$ cat src/rtl/tx_queue_sched_pkg.sv
// Shared definitions for the egress scheduler: one-hot FSM encodings and the ptr entry layout
// used by the MAC ptr fifo. Optional feature macro: TX_SCHED_WRR_EN.
package tx_queue_sched_pkg;

    localparam int PTR_W       = 16;
    localparam int PTR_LEN_W   = 12;
    localparam int PTR_LEN_LSB = 0;
    localparam int BYTE_W      = 8;

    typedef enum logic [6:0] {
        ST_IDLE       = 7'b0000001,
        ST_PTR_RD     = 7'b0000010,
        ST_PTR_LAT    = 7'b0000100,
        ST_WAIT_SPACE = 7'b0001000,
        ST_COPY       = 7'b0010000,
        ST_DRAIN      = 7'b0100000,
        ST_PTR_WR     = 7'b1000000
    } sched_state_t;

    function automatic logic [PTR_LEN_W-1:0] ptr_len(input logic [PTR_W-1:0] ptr);
        return ptr[PTR_LEN_LSB +: PTR_LEN_W];
    endfunction

endpackage

$ cat src/rtl/tx_queue_sched_arb.sv
// Queue grant selection: strict priority by default, weighted round robin with per-queue
// frame credits when TX_SCHED_WRR_EN is defined.
module tx_queue_sched_arb
    import tx_queue_sched_pkg::*;
#(
    parameter int NQ       = 4,
    parameter int WEIGHT_W = 4,
    parameter int QW       = 2
) (
    input  logic                   clk,
    input  logic                   rstn,
    input  logic [NQ-1:0]          req,
    input  logic                   take,
    input  logic [NQ*WEIGHT_W-1:0] q_weight,
    output logic [QW-1:0]          gnt,
    output logic                   gnt_vld
);

`ifdef TX_SCHED_WRR_EN
    logic [WEIGHT_W-1:0] credit [NQ];
    logic [WEIGHT_W-1:0] wt_eff [NQ];
    logic [NQ-1:0]       elig;
    logic [NQ-1:0]       cand;
    logic                reload;
    logic                found;
    logic [QW-1:0]       rr_start;
    int                  idx;

    // When every requester is out of credit, reload and grant in the same cycle.
    always_comb begin
        elig    = '0;
        cand    = '0;
        reload  = 1'b0;
        found   = 1'b0;
        idx     = 0;
        gnt     = '0;
        gnt_vld = 1'b0;
        for (int i = 0; i < NQ; i++) begin
            wt_eff[i] = (q_weight[i*WEIGHT_W +: WEIGHT_W] == '0) ? WEIGHT_W'(1)
                                                                 : q_weight[i*WEIGHT_W +: WEIGHT_W];
            elig[i]   = req[i] && (credit[i] != '0);
        end
        reload  = (|req) && !(|elig);
        cand    = reload ? req : elig;
        gnt_vld = |cand;
        for (int k = 0; k < NQ; k++) begin
            idx = (int'(rr_start) + k) % NQ;
            if (!found && cand[idx]) begin
                gnt   = QW'(idx);
                found = 1'b1;
            end
        end
    end

    always_ff @(posedge clk) begin
        if (!rstn) begin
            for (int i = 0; i < NQ; i++) credit[i] <= wt_eff[i];
            rr_start <= '0;
        end else if (take) begin
            for (int i = 0; i < NQ; i++) begin
                if (reload)
                    credit[i] <= (gnt == QW'(i)) ? wt_eff[i] - WEIGHT_W'(1) : wt_eff[i];
                else if (gnt == QW'(i))
                    credit[i] <= credit[i] - WEIGHT_W'(1);
            end
            rr_start <= QW'((int'(gnt) + 1) % NQ);
        end
    end
`else
    logic unused_arb;
    assign unused_arb = ^{clk, rstn, take, q_weight};

    always_comb begin
        gnt     = '0;
        gnt_vld = 1'b0;
        for (int i = NQ-1; i >= 0; i--) begin
            if (req[i]) begin
                gnt     = QW'(i);
                gnt_vld = 1'b1;
            end
        end
    end
`endif

endmodule

$ cat src/rtl/tx_queue_sched.sv
// Egress scheduler: copies one whole frame per grant from a per-port queue into the MAC fifos,
// data first and ptr last. Optional feature macro: TX_SCHED_WRR_EN (weighted round robin).
//
// state       | meaning
// IDLE        | waiting for enable, a non-empty queue and MAC ptr space
// PTR_RD      | read pulse to the granted ptr fifo
// PTR_LAT     | ptr valid: latch it, drop zero-length, check MAC data space
// WAIT_SPACE  | frame larger than MAC free space, hold
// COPY        | one data read per cycle for len cycles
// DRAIN       | last delayed byte written to MAC
// PTR_WR      | ptr entry written to MAC, frame released
module tx_queue_sched
    import tx_queue_sched_pkg::*;
#(
    parameter int NQ       = 4,
    parameter int LEN_W    = PTR_LEN_W,
    parameter int WEIGHT_W = 4,
    parameter int QW       = (NQ > 1) ? $clog2(NQ) : 1
) (
    input  logic                   clk,
    input  logic                   rstn,
    input  logic                   enable,
    input  logic [NQ-1:0]          q_ptr_empty,
    output logic [NQ-1:0]          q_ptr_rd,
    input  logic [NQ*PTR_W-1:0]    q_ptr_dout,
    output logic [NQ-1:0]          q_data_rd,
    input  logic [NQ*BYTE_W-1:0]   q_data_dout,
    input  logic [NQ*WEIGHT_W-1:0] q_weight,
    input  logic                   mac_ptr_full,
    output logic                   mac_ptr_wr,
    output logic [PTR_W-1:0]       mac_ptr_din,
    input  logic [LEN_W:0]         mac_data_free,
    output logic                   mac_data_wr,
    output logic [BYTE_W-1:0]      mac_data_din,
    output logic                   busy,
    output logic [QW-1:0]          cur_q,
    output logic [15:0]            drop_cnt
);

    sched_state_t      state, state_nxt;
    logic [QW-1:0]     gnt_q;
    logic [QW-1:0]     arb_gnt;
    logic              arb_vld;
    logic              take;
    logic [PTR_W-1:0]  ptr_q;
    logic [PTR_W-1:0]  ptr_in;
    logic [BYTE_W-1:0] byte_in;
    logic [LEN_W-1:0]  len_in;
    logic [LEN_W-1:0]  len_cnt;
    logic              rd_dly;
    logic [15:0]       drop_cnt_q;

    tx_queue_sched_arb #(
        .NQ       (NQ),
        .WEIGHT_W (WEIGHT_W),
        .QW       (QW)
    ) u_arb (
        .clk      (clk),
        .rstn     (rstn),
        .req      (~q_ptr_empty),
        .take     (take),
        .q_weight (q_weight),
        .gnt      (arb_gnt),
        .gnt_vld  (arb_vld)
    );

    always_comb begin
        ptr_in  = '0;
        byte_in = '0;
        for (int i = 0; i < NQ; i++) begin
            if (gnt_q == QW'(i)) begin
                ptr_in  = q_ptr_dout[i*PTR_W +: PTR_W];
                byte_in = q_data_dout[i*BYTE_W +: BYTE_W];
            end
        end
        len_in = ptr_in[LEN_W-1:0];
    end

    always_comb begin
        state_nxt  = state;
        take       = 1'b0;
        q_ptr_rd   = '0;
        q_data_rd  = '0;
        mac_ptr_wr = 1'b0;
        unique case (state)
            ST_IDLE: begin
                if (enable && arb_vld && !mac_ptr_full) begin
                    take      = 1'b1;
                    state_nxt = ST_PTR_RD;
                end
            end
            ST_PTR_RD: begin
                q_ptr_rd[gnt_q] = 1'b1;
                state_nxt       = ST_PTR_LAT;
            end
            ST_PTR_LAT: begin
                if (len_in == '0)
                    state_nxt = ST_IDLE;
                else if ({1'b0, len_in} > mac_data_free)
                    state_nxt = ST_WAIT_SPACE;
                else
                    state_nxt = ST_COPY;
            end
            ST_WAIT_SPACE: begin
                if ({1'b0, len_cnt} <= mac_data_free) state_nxt = ST_COPY;
            end
            ST_COPY: begin
                q_data_rd[gnt_q] = 1'b1;
                if (len_cnt == LEN_W'(1)) state_nxt = ST_DRAIN;
            end
            ST_DRAIN:  state_nxt = ST_PTR_WR;
            ST_PTR_WR: begin
                mac_ptr_wr = 1'b1;
                state_nxt  = ST_IDLE;
            end
            default:   state_nxt = ST_IDLE;
        endcase
    end

    // len_cnt is a down-counter ending at 1, so a full 2^LEN_W-1 frame never wraps.
    always_ff @(posedge clk) begin
        if (!rstn) begin
            state      <= ST_IDLE;
            gnt_q      <= '0;
            ptr_q      <= '0;
            len_cnt    <= '0;
            rd_dly     <= 1'b0;
            drop_cnt_q <= '0;
        end else begin
            state  <= state_nxt;
            rd_dly <= (state == ST_COPY);
            if (take) gnt_q <= arb_gnt;
            if (state == ST_PTR_LAT) begin
                ptr_q   <= ptr_in;
                len_cnt <= len_in;
                if (len_in == '0 && drop_cnt_q != 16'hFFFF) drop_cnt_q <= drop_cnt_q + 16'd1;
            end else if (state == ST_COPY) begin
                len_cnt <= len_cnt - LEN_W'(1);
            end
        end
    end

    assign mac_data_wr  = rd_dly;
    assign mac_data_din = rd_dly ? byte_in : '0;
    assign mac_ptr_din  = mac_ptr_wr ? ptr_q : '0;
    assign busy         = (state != ST_IDLE);
    assign cur_q        = gnt_q;
    assign drop_cnt     = drop_cnt_q;

endmodule

$ cat config.mk
export PLATFORM = asap7
export DESIGN_NAME = tx_queue_sched
export DESIGN_NICKNAME = d
export VERILOG_FILES = /design/src/rtl/tx_queue_sched_pkg.sv /design/src/rtl/tx_queue_sched_arb.sv /design/src/rtl/tx_queue_sched.sv
export SDC_FILE = /design/constraint.sdc
export NUM_CORES = 1
export LEC_CHECK = 0
export BUFFER_PORTS_ARGS = -buffer_cell BUFx3_ASAP7_75t_R
export CAP_MARGIN = 20
export CORE_UTILIZATION = 51
export CORNER = TC
export CTS_BUF_LIST = BUFx2_ASAP7_75t_R BUFx4_ASAP7_75t_R BUFx8_ASAP7_75t_R
export CTS_CLUSTER_SIZE = 24
export DETAILED_ROUTE_END_ITERATION = 8
export PLACE_DENSITY = 0.81
export SYNTH_ARGS = -nofsm -noshare
export SYNTH_HDL_FRONTEND = slang
export SYNTH_SLANG_ARGS = --single-unit
$ cat constraint.sdc
# times in ps, capacitances in fF
create_clock -name clk -period 830 [get_ports clk]
set_clock_uncertainty 20 [all_clocks]
set_input_delay 83 -clock clk [delete_from_list [all_inputs] [get_ports clk]]
set_output_delay 83 -clock clk [all_outputs]
set_load 0.5 [all_outputs]
==> impl_results.md, run 1 <==
- Core area: 129 um^2
- Flop pwr share: 0.382
- Net switching fraction of the power: 0.350
- Yosys warnings: 1
- Worst Setup SP: cur_q[1]
- CTS Buffer Depth: 2
- Internal power: about 160 uW
- First-pass GRT wire length: between 2000 and 2500 um
- Initial Utilization: 0.519
- Final WL: 1540 um
- R2r setup slk: ~270 ps
- Commonest non-fill, non-tap cell in the layout: BUFx3
- Syn Area/Cell: roughly 0.11 um^2
- Cell Pwr Density: about 3000 nW/um^2
- Top-area cell type share of the netlist area: 0.235
- Net switching power: approximately 85 uW
- Data arrival, critical path: 586 ps
- Die ar.: about 180 um^2
- RSZ-0062 raised after global routing: no
- Tcrit/Tclk final: 0.674
- Max cap viols: 0
- Worst EP required: about 860 ps
- Setup Viol. Count Final: 0
- CTS buffer count: 5
- Reg-to-reg critical path startpoint: cur_q[1]
- Area Growth Syn to Fin: 22.3%
- RD Place Congestion: 0.563
- Ratio of cells with drive above 1 in the final layout: 0.490
- GR Overflow Total: 0
- Combinational power share: 0.463
- Hold buffers post-CTS: 0
- Top-Level Pins: 186
- Top cell by count, worst path: OR5x1
- Flops & latches, synth: between 50 and 60
- Crit-path slowest cell: DFFHQNx2
- Residual DRC: 0
- Die X: 13.5 um
- Hold Startpoint: q_ptr_empty[0]
- Hold/Removal Path Class: in2reg
- Root buf cell: BUFx4
- Dominant synthesized flop cell: DFFHQNx1
- Synthesized area: about 67 um^2
- Register area share after synthesis: 0.235
- Worst skew pair latency: ~59 ps
- Tot GR Track Use: 0.103
- Worst setup margin: around 270 ps
- Slew headroom: 0.554
- HPWL Detailed: between 1000 and 1500 um
- CP peak stage delay: between 100 and 150 ps
- Worst Reg2Reg Path Length in Cells: 9
- Yosys cell types: 42
- Die extent in y: roughly 13 um
- Input/output buffers: around 170
- VDD IR max: about 1.2 mV
- Clk pin slew, worst setup/hold paths: 29 ps
- Setup WS pre-CTS: 278 ps
- Status: complete, no violations
- Worst slew pin tran: around 140 ps
- Clock power frac: 0.155
- Fmax: around 1800 MHz
- Vias per cell: roughly 7.0
- Post-synth top area cell: DFFHQNx1
- CP endpoint kind: flip-flop
- Worst r2r dst: drop_cnt[10]
- Total Nets Final: approximately 860
- Number of global-route vias before repair: 5400
- Diodes inserted: 0
- Setup Crit Path Kind: reg2reg
- CTS sink cnt: between 50 and 60
- Antenna viol nets, final: 0
- Endpoints failing hold: 0
- Synth area leaders: DFFHQNx1 23%, AND2x2 6.8%, OA211x2 6.8%, NOR2x1 5.6%, NAND2x1 5.5%
- Row cnt: 42
- Largest net degree at the start of global routing: 54
- DRT M2 WL: between 500 and 600 um
- H-tree levels: 2
- Buf/Inv on CP: 1
- DR iter-0 viols: between 80 and 90
- Hold Path Depth: 3
- Startpoint Class: flip-flop
- Routed wire length on M4: 242 um
- Crit path max-delay family: simple AND/OR/NAND/NOR gates
- Total negative slack: 0 ps
- CTS tree: built
- Hold Crit Endpoint: cur_q[1]
- Synthesized net count: 720
- Asr flop ratio synth: 0
- PostCTS Resize Cnt: 0
- CP max FO: a little over 50
- Post-CTS setup buffer count: 0
- Max Slew Vio Count: 0
- Clock period minus worst slack: ~560 ps
- Leakage: a little over 0.08 uW
- Crit path cell chain: BUFx3, AND2x2, AO211x2, AO22x1, OR5x1, OR4x2, OR5x1, NAND2x1, AND3x1
- Vias: roughly 5600
- Wire length on M3: slightly below 700 um
- Initial DRT Pass Iterations: 4
- Wire length per cell: approximately 1.9 um
- Commonest non-fill, non-tap cells in the layout: 172 x BUFx3, 63 x INVx1, 53 x DFFHQNx1
- Synthesized instance count: approximately 590
==> synthesized netlist by cell type (14+ instances only) <==
master    count
OR3x1        17
DFFHQNx1     54
OAI21x1      15
BUFx2        32
OA211x2      39
AO21x1       31
INVx1        63
NAND2x1      42
OR2x2        14
AND3x1       36
NOR2x1       43
OA21x2       36
AND2x2       52
==> stage by stage <==
step	power, uW	hold WS, ps	cells	utilization	area [um^2]
final	242	36.8	811	0.635	82.1
after global placement	205	49.6	803	0.629	81.3
after global routing	249	36.3	811	0.635	82.1
after detailed placement	207	50.6	803	0.629	81.3
after CTS	242	36.8	811	0.635	82.1
after floorplan	185	47.5	587	-	67.1
==> routing by layer <==
layer,vias to the layer above,track usage,share of wire
M5,0,0.0309,0.045
M2,2842,0.226,0.35
M1,2325,-,-
M6,0,0,0
M4,69,0.0581,0.16
M7,-,0,0
M3,413,0.193,0.45
==> how the worst max path moves through the flow <==
stage	end	slack, ps	cells after the start
2_1_floorplan	drop_cnt[8]	419	10
3_3_place_gp	drop_cnt[10]	282	9
3_5_place_dp	drop_cnt[10]	278	9
4_1_cts	drop_cnt[10]	278	9
5_1_grt	drop_cnt[10]	261	9
6_report	drop_cnt[10]	271	9
==> flip-flops by register name (all words and copies together) (netlist names) <==
register     count
ptr_q           16
drop_cnt        16
cur_q            2
mac_data_wr      1
state            7
len_cnt         12
==> power groups by stage <==
stage	Combinational, uW	Clock (uW)	Sequential, uW
after global placement	110	0	95.6
final	112	37.5	92.6
after CTS	111	37.7	92.4
after floorplan	92.5	0	92.4
after global routing	117	39.9	93.0
after detailed placement	111	0	95.8
==> worst reg2reg max path, stage by stage, from the launching register on <==
cell and delay [ps]:
DFFHQNx2 108, BUFx3 75, AND2x2 56, AO211x2 30, AO22x1 28, OR5x1 52, OR4x2 75, OR5x1 63
NAND2x1 14, AND3x1 26
==> cell type report <==
| class | instances | area, um^2 |
|---|---|---|
| flip-flops and latches | 54 | 15.8 |
| fillers | 734 | 47.2 |
| multi-input cells | 428 | 45.2 |
| clock inverters | 1 | 0.0729 |
| inverters | 65 | 2.90 |
| clock buffers | 7 | 0.656 |
| well taps | 84 | 2.45 |
| repair buffers | 172 | 15.0 |
==> logic make-up (layout without fill, tap and decap cells) <==
logic type	after synthesis	count (layout)	share of synthesized area
DFF	54	54	0.235
xor gates and xnor gates	14	14	0.0339
AOI/OAI and AO/OA	172	172	0.309
adders and majority gates	1	1	0.00196
and+or+nand+nor	241	241	0.328
buffers and inverters	105	245	0.0923
No activity file was read; power rests on OpenSTA's default activity.
==> run 2: changes to the inputs <==
==> constraint.sdc (replaced) <==
# times in ps, capacitances in fF
create_clock -name clk -period 580 [get_ports clk]
set_clock_uncertainty 20 [all_clocks]
set_input_delay 58 -clock clk [delete_from_list [all_inputs] [get_ports clk]]
set_output_delay 58 -clock clk [all_outputs]
set_load 0.5 [all_outputs]
==> run 2 against run 1 <==
  * Count of clock-buffer cells in the layout fell by 1
  * Non-clock buffer count up 1
  * Via count up 2.1%
  * Critical path depth is the same
  * Sequential share of layout area is 0.058 points lower
  * Global-route usage increased by 0.15 points
  * Critical path type unchanged
  * Critical endpoint unchanged
  * Largest cell class unchanged
==> impl_results.md, run 2 (synthesized netlist as in run 1, its figures left out) <==
- Status: complete, no violations
- Commonest non-fill, non-tap cell in the layout: BUFx3
- Row cnt: 42
- CTS Buffer Depth: 2
- CP peak stage delay: roughly 75 ps
- Area Growth Syn to Fin: 22.6%
- Input/output buffers: about 170
- Leakage: between 0.08 and 0.09 uW
- Commonest non-fill, non-tap cells in the layout: 172 x BUFx3, 63 x INVx1, 53 x DFFHQNx1
- Final core occ: 0.637
- CP endpoint kind: flip-flop
- Max Slew Vio Count: 0
- Fmax: approximately 2000 MHz
- Core area: 129 um^2
- Top cell by count, worst path: OR5x1
- Hold Crit Endpoint: cur_q[1]
- Die ar.: 181 um^2
- Tcrit/Tclk final: 0.837
- Net switching fraction of the power: 0.348
- Worst slew pin tran: approximately 210 ps
- Total negative slack: 0 ps
- Diodes inserted: 0
- Data arrival, critical path: 512 ps
- Max cap viols: 0
- Worst skew pair latency: 59 ps
- CTS sink cnt: 54
- Vias: slightly below 6000
- Number of global-route vias before repair: between 5000 and 6000
- Crit-path slowest cell: OR4x2
- Clock period minus worst slack: 485 ps
- Combinational power share: 0.460
- Net switching power: between 100 and 150 uW
- Die X: between 10 and 15 um
- Worst EP required: a little over 600 ps
- Post-CTS setup buffer count: 0
- DR iter-0 viols: between 100 and 150
- Cell Pwr Density: 4260 nW/um^2
- Endpoints failing hold: 0
- Worst r2r dst: drop_cnt[10]
- R2r setup slk: ~95 ps
- Clock power frac: 0.165
- Setup Viol. Count Final: 0
- Largest net degree at the start of global routing: 54
- Hold Startpoint: q_ptr_empty[1]
- Hold buffers post-CTS: 0
- CP max FO: 36
- Ratio of cells with drive above 1 in the final layout: 0.490
- Internal power: between 200 and 250 uW
- VDD IR max: between 2 and 2.5 mV
- Hold/Removal Path Class: in2reg
- Initial DRT Pass Iterations: 4
- Startpoint Class: flip-flop
- Final WL: 1550 um
- Worst Reg2Reg Path Length in Cells: 9
- Vias per cell: between 7 and 8
- Reg-to-reg critical path startpoint: cur_q[1]
- Slew headroom: 0.352
- CTS buffer count: 5
- RD Place Congestion: approximately 0.56
- CTS tree: built
- Initial Utilization: 0.519
- Hold Path Depth: 3
- Die extent in y: approximately 13 um
- Antenna viol nets, final: 0
- HPWL Detailed: 1270 um
- Residual DRC: 0
- Setup Crit Path Kind: reg2reg
- H-tree levels: 2
- Top-Level Pins: 186
- GR Overflow Total: 0
- Wire length per cell: 1.91 um
- Flop pwr share: 0.375
- First-pass GRT wire length: approximately 2500 um
- Clk pin slew, worst setup/hold paths: around 28 ps
- Crit path cell chain: BUFx3, AND2x2, AO211x2, AO22x1, OR5x1, OR4x2, OR5x1, NAND2x1, AND3x1
- Tot GR Track Use: 0.105
- Root buf cell: BUFx4
- PostCTS Resize Cnt: 0
- Total Nets Final: 860
- RSZ-0062 raised after global routing: no
==> run 2: changes by cell type in the layout (fill, tap and decap cells not counted) <==
cell and delta:
BUFx2 -2, BUFx6f +1, BUFx8 +1, INVx2 +1, INVx3 -1, INVx4 +1
==> run 2: cell type report <==
class	count	area [um^2]
fill	754	46.9
multi-input combinational	428	45.2
sequential	54	15.8
timing repair buffer	173	15.2
inverter	65	2.90
tap	84	2.45
clock buffer	6	0.685
clock inverter	2	0.146
==> run 2: power groups by stage <==
| stage | clock network [uW] | logic, uW | registers [uW] |
|---|---|---|---|
| 6_report | 57.7 | 161 | 132 |
| 5_1_grt | 61.0 | 169 | 132 |
| 4_1_cts | 58.1 | 161 | 131 |
| 3_5_place_dp | 0 | 161 | 136 |
| 3_3_place_gp | 0 | 158 | 136 |
| 2_1_floorplan | 0 | 132 | 132 |
==> run 2: worst max path at each step <==
| stage | slack [ps] | startpoint | cells after the start | endpoint |
|---|---|---|---|---|
| floorplan | 169 | cur_q[1] | 10 | drop_cnt[8] |
| global placement | 103 | cur_q[1] | 9 | drop_cnt[10] |
| detailed placement | 100 | cur_q[1] | 9 | drop_cnt[10] |
| CTS | 100 | cur_q[1] | 9 | drop_cnt[10] |
| global route | 84 | cur_q[1] | 9 | drop_cnt[10] |
| finish | 95 | cur_q[1] | 9 | drop_cnt[10] |
==> run 2: per-layer routing <==
metal	vias up	track usage	routed length, um
M1	2327	-	-
M2	2971	0.223	543
M3	404	0.200	703
M4	64	0.0598	236
M5	0	0.0309	65
M6	0	0	0
M7	-	0	0
==> run 2: stage by stage <==
step	hold WS, ps	total power [uW]	worst slack, ps	cells	instance area [um^2]
3_5_place_dp	50.9	297	100	804	81.5
3_3_place_gp	49.4	294	103	804	81.5
4_1_cts	12.4	350	100	812	82.3
5_1_grt	12.0	362	83.7	812	82.3
2_1_floorplan	47.5	265	169	587	67.1
6_report	13.0	351	94.5	812	82.3
==> run 2: critical path: cells and delay by family, from the launching register on <==
kind	cells	cell delay [ps]
buf+inv	1	49
simple gates	6	265
compound gates	2	57
flops	1	70
==> run 3: changes to the inputs <==
==> constraint.sdc (replaced) <==
# times in ps, capacitances in fF
create_clock -name clk -period 490 [get_ports clk]
set_clock_uncertainty 20 [all_clocks]
set_input_delay 49 -clock clk [delete_from_list [all_inputs] [get_ports clk]]
set_output_delay 49 -clock clk [all_outputs]
set_load 0.5 [all_outputs]
==> run 3 against run 2 <==
  * Wire length up 0.65%
  * Non-clock buffer count up 4
  * Count of clock-buffer cells in the layout unchanged
  * Sequential power up 18%
  * Total power up 18%
  * Setup slack worse by 73 ps
  * Register-to-register slack worse by 73 ps
  * Critical path depth unchanged
  * Clock power up 14%
  * First-iteration DRC count down 15%
==> impl_results.md, run 3 (synthesized netlist as in run 1, its figures left out) <==
- H-tree levels: 2
- Initial Utilization: 0.519
- Antenna viol nets, final: 0
- Root buf cell: BUFx4
- Cell Area, Placed: ~80 um^2
- CP peak stage delay: approximately 85 ps
- Hold/Removal Path Class: in2reg
- Worst EP required: approximately 520 ps
- Tot GR Track Use: 0.105
- Clock power frac: 0.159
- Area Growth Syn to Fin: 23.1%
- RSZ-0062 raised after global routing: no
- Top cell by count, worst path: OR5x1
- Die ar.: about 180 um^2
- Input/output buffers: 169
- PostCTS Resize Cnt: 0
- Ratio of cells with drive above 1 in the final layout: 0.492
- Max cap viols: 0
- Wire length per cell: 1.91 um
- Crit-path slowest cell: DFFHQNx2
- Vias: 5776
- Top-Level Pins: 186
- Die extent in y: roughly 13 um
- Commonest non-fill, non-tap cells in the layout: 175 x BUFx3, 63 x INVx1, 53 x DFFHQNx1
- Routed wire length on M4: between 200 and 250 um
- Initial DRT Pass Iterations: 4
- Max Slew Vio Count: 0
- Data arrival, critical path: about 500 ps
- Worst slew pin tran: between 100 and 150 ps
- Core area: 129 um^2
- Endpoints failing hold: 0
- GR Overflow Total: 0
- Post-CTS setup buffer count: 0
- Hold buffers post-CTS: 0
- DRT M2 WL: about 560 um
- Worst skew pair latency: between 50 and 60 ps
- Fmax: roughly 2100 MHz
- VDD IR max: between 1.5 and 2 mV
- CTS buffer count: 5
- Die X: roughly 13 um
- CTS Buffer Depth: 2
- CTS sink cnt: 54
- Top layer reached by signal wires: M5
- Number of global-route vias before repair: roughly 5500
- Setup Crit Path Kind: reg2reg
- Flop pwr share: 0.378
- Commonest non-fill, non-tap cell in the layout: BUFx3
- Tcrit/Tclk final: 0.956
- Combinational power share: 0.463
- DR iter-0 viols: 100
- Net switching power: between 100 and 150 uW
- Startpoint Class: flip-flop
- Cell Pwr Density: approximately 5000 nW/um^2
- Residual DRC: 0
- Internal power: approximately 270 uW
- Status: complete, no violations
- Overall Power: 414 uW
- Wire length on M3: about 700 um
- Total negative slack: 0 ps
- Crit path cell chain: BUFx6f, AND2x2, AO211x2, AO22x1, OR5x1, OR4x2, OR5x1, NAND2x1, AND3x1
- Clock period minus worst slack: 468 ps
- Slew headroom: 0.539
- Clk pin slew, worst setup/hold paths: between 20 and 30 ps
- Total Nets Final: ~860
- Leakage: between 0.08 and 0.09 uW
- Row cnt: between 40 and 50
- HPWL Detailed: 1280 um
- CP max FO: 20
- Net switching fraction of the power: 0.347
- Vias per cell: slightly above 7
- Diodes inserted: 0
- Largest net degree at the start of global routing: 54
- CP endpoint kind: flip-flop
- Final WL: between 1500 and 2000 um
- CTS tree: built
- Cell area after layout: 82.6 um^2
- RD Place Congestion: 0.571
- Setup Viol. Count Final: 0
- First-pass GRT wire length: 2510 um
==> run 3: layout make-up <==
type | instances | area [um^2]
Clock buffer | 6 | 0.685
Clock inverter | 1 | 0.0729
Fill cell | 704 | 46.6
Inverter | 65 | 2.90
Multi-Input combinational cell | 428 | 45.2
Sequential cell | 54 | 15.8
Tap cell | 84 | 2.45
Timing Repair Buffer | 177 | 15.6
==> run 3: worst paths after layout <==
check / to / slack [ps] / depth (start not counted) / from
max: drop_cnt[10] / 22 / 9 / cur_q[1]
min: cur_q[1] / 4 / 3 / q_ptr_empty[0]
max reg2reg: drop_cnt[10] / 22 / 9 / cur_q[1]
min reg2reg: drop_cnt[10] / 50 / 2 / drop_cnt[10]
==> run 3: layer usage <==
layer | vias up | global-route usage
M1 | 2334 | -
M7 | - | 0
M3 | 393 | 0.203
M2 | 2971 | 0.222
M6 | 0 | 0
M5 | 0 | 0.0323
M4 | 78 | 0.0578
==> run 3: critical path: cells and delay by family (launching register included) <==
kind / cells / cell delay [ps]
compound gates: 2 / 55
simple gates: 6 / 253
buf+inv: 1 / 37
flops: 1 / 85
==> run 3: power by group through the flow <==
stage               sequential [uW]  clock, uW  combinational (uW)
floorplan                       157          0                 157
global placement                162          0                 187
detailed placement              162          0                 190
CTS                             156       66.6                 190
global route                    157       69.4                 199
finish                          156       65.9                 192
==> run 3: through the flow <==
step	std cells	utilization	setup slack (ps)	hold WS, ps
3_5_place_dp	808	0.634	23.9	50.8
2_1_floorplan	587	-	79.1	47.5
4_1_cts	815	0.640	24.1	2.94
6_report	815	0.640	21.6	3.71
5_1_grt	815	0.640	11.1	2.34
3_3_place_gp	808	0.634	25.5	49.8
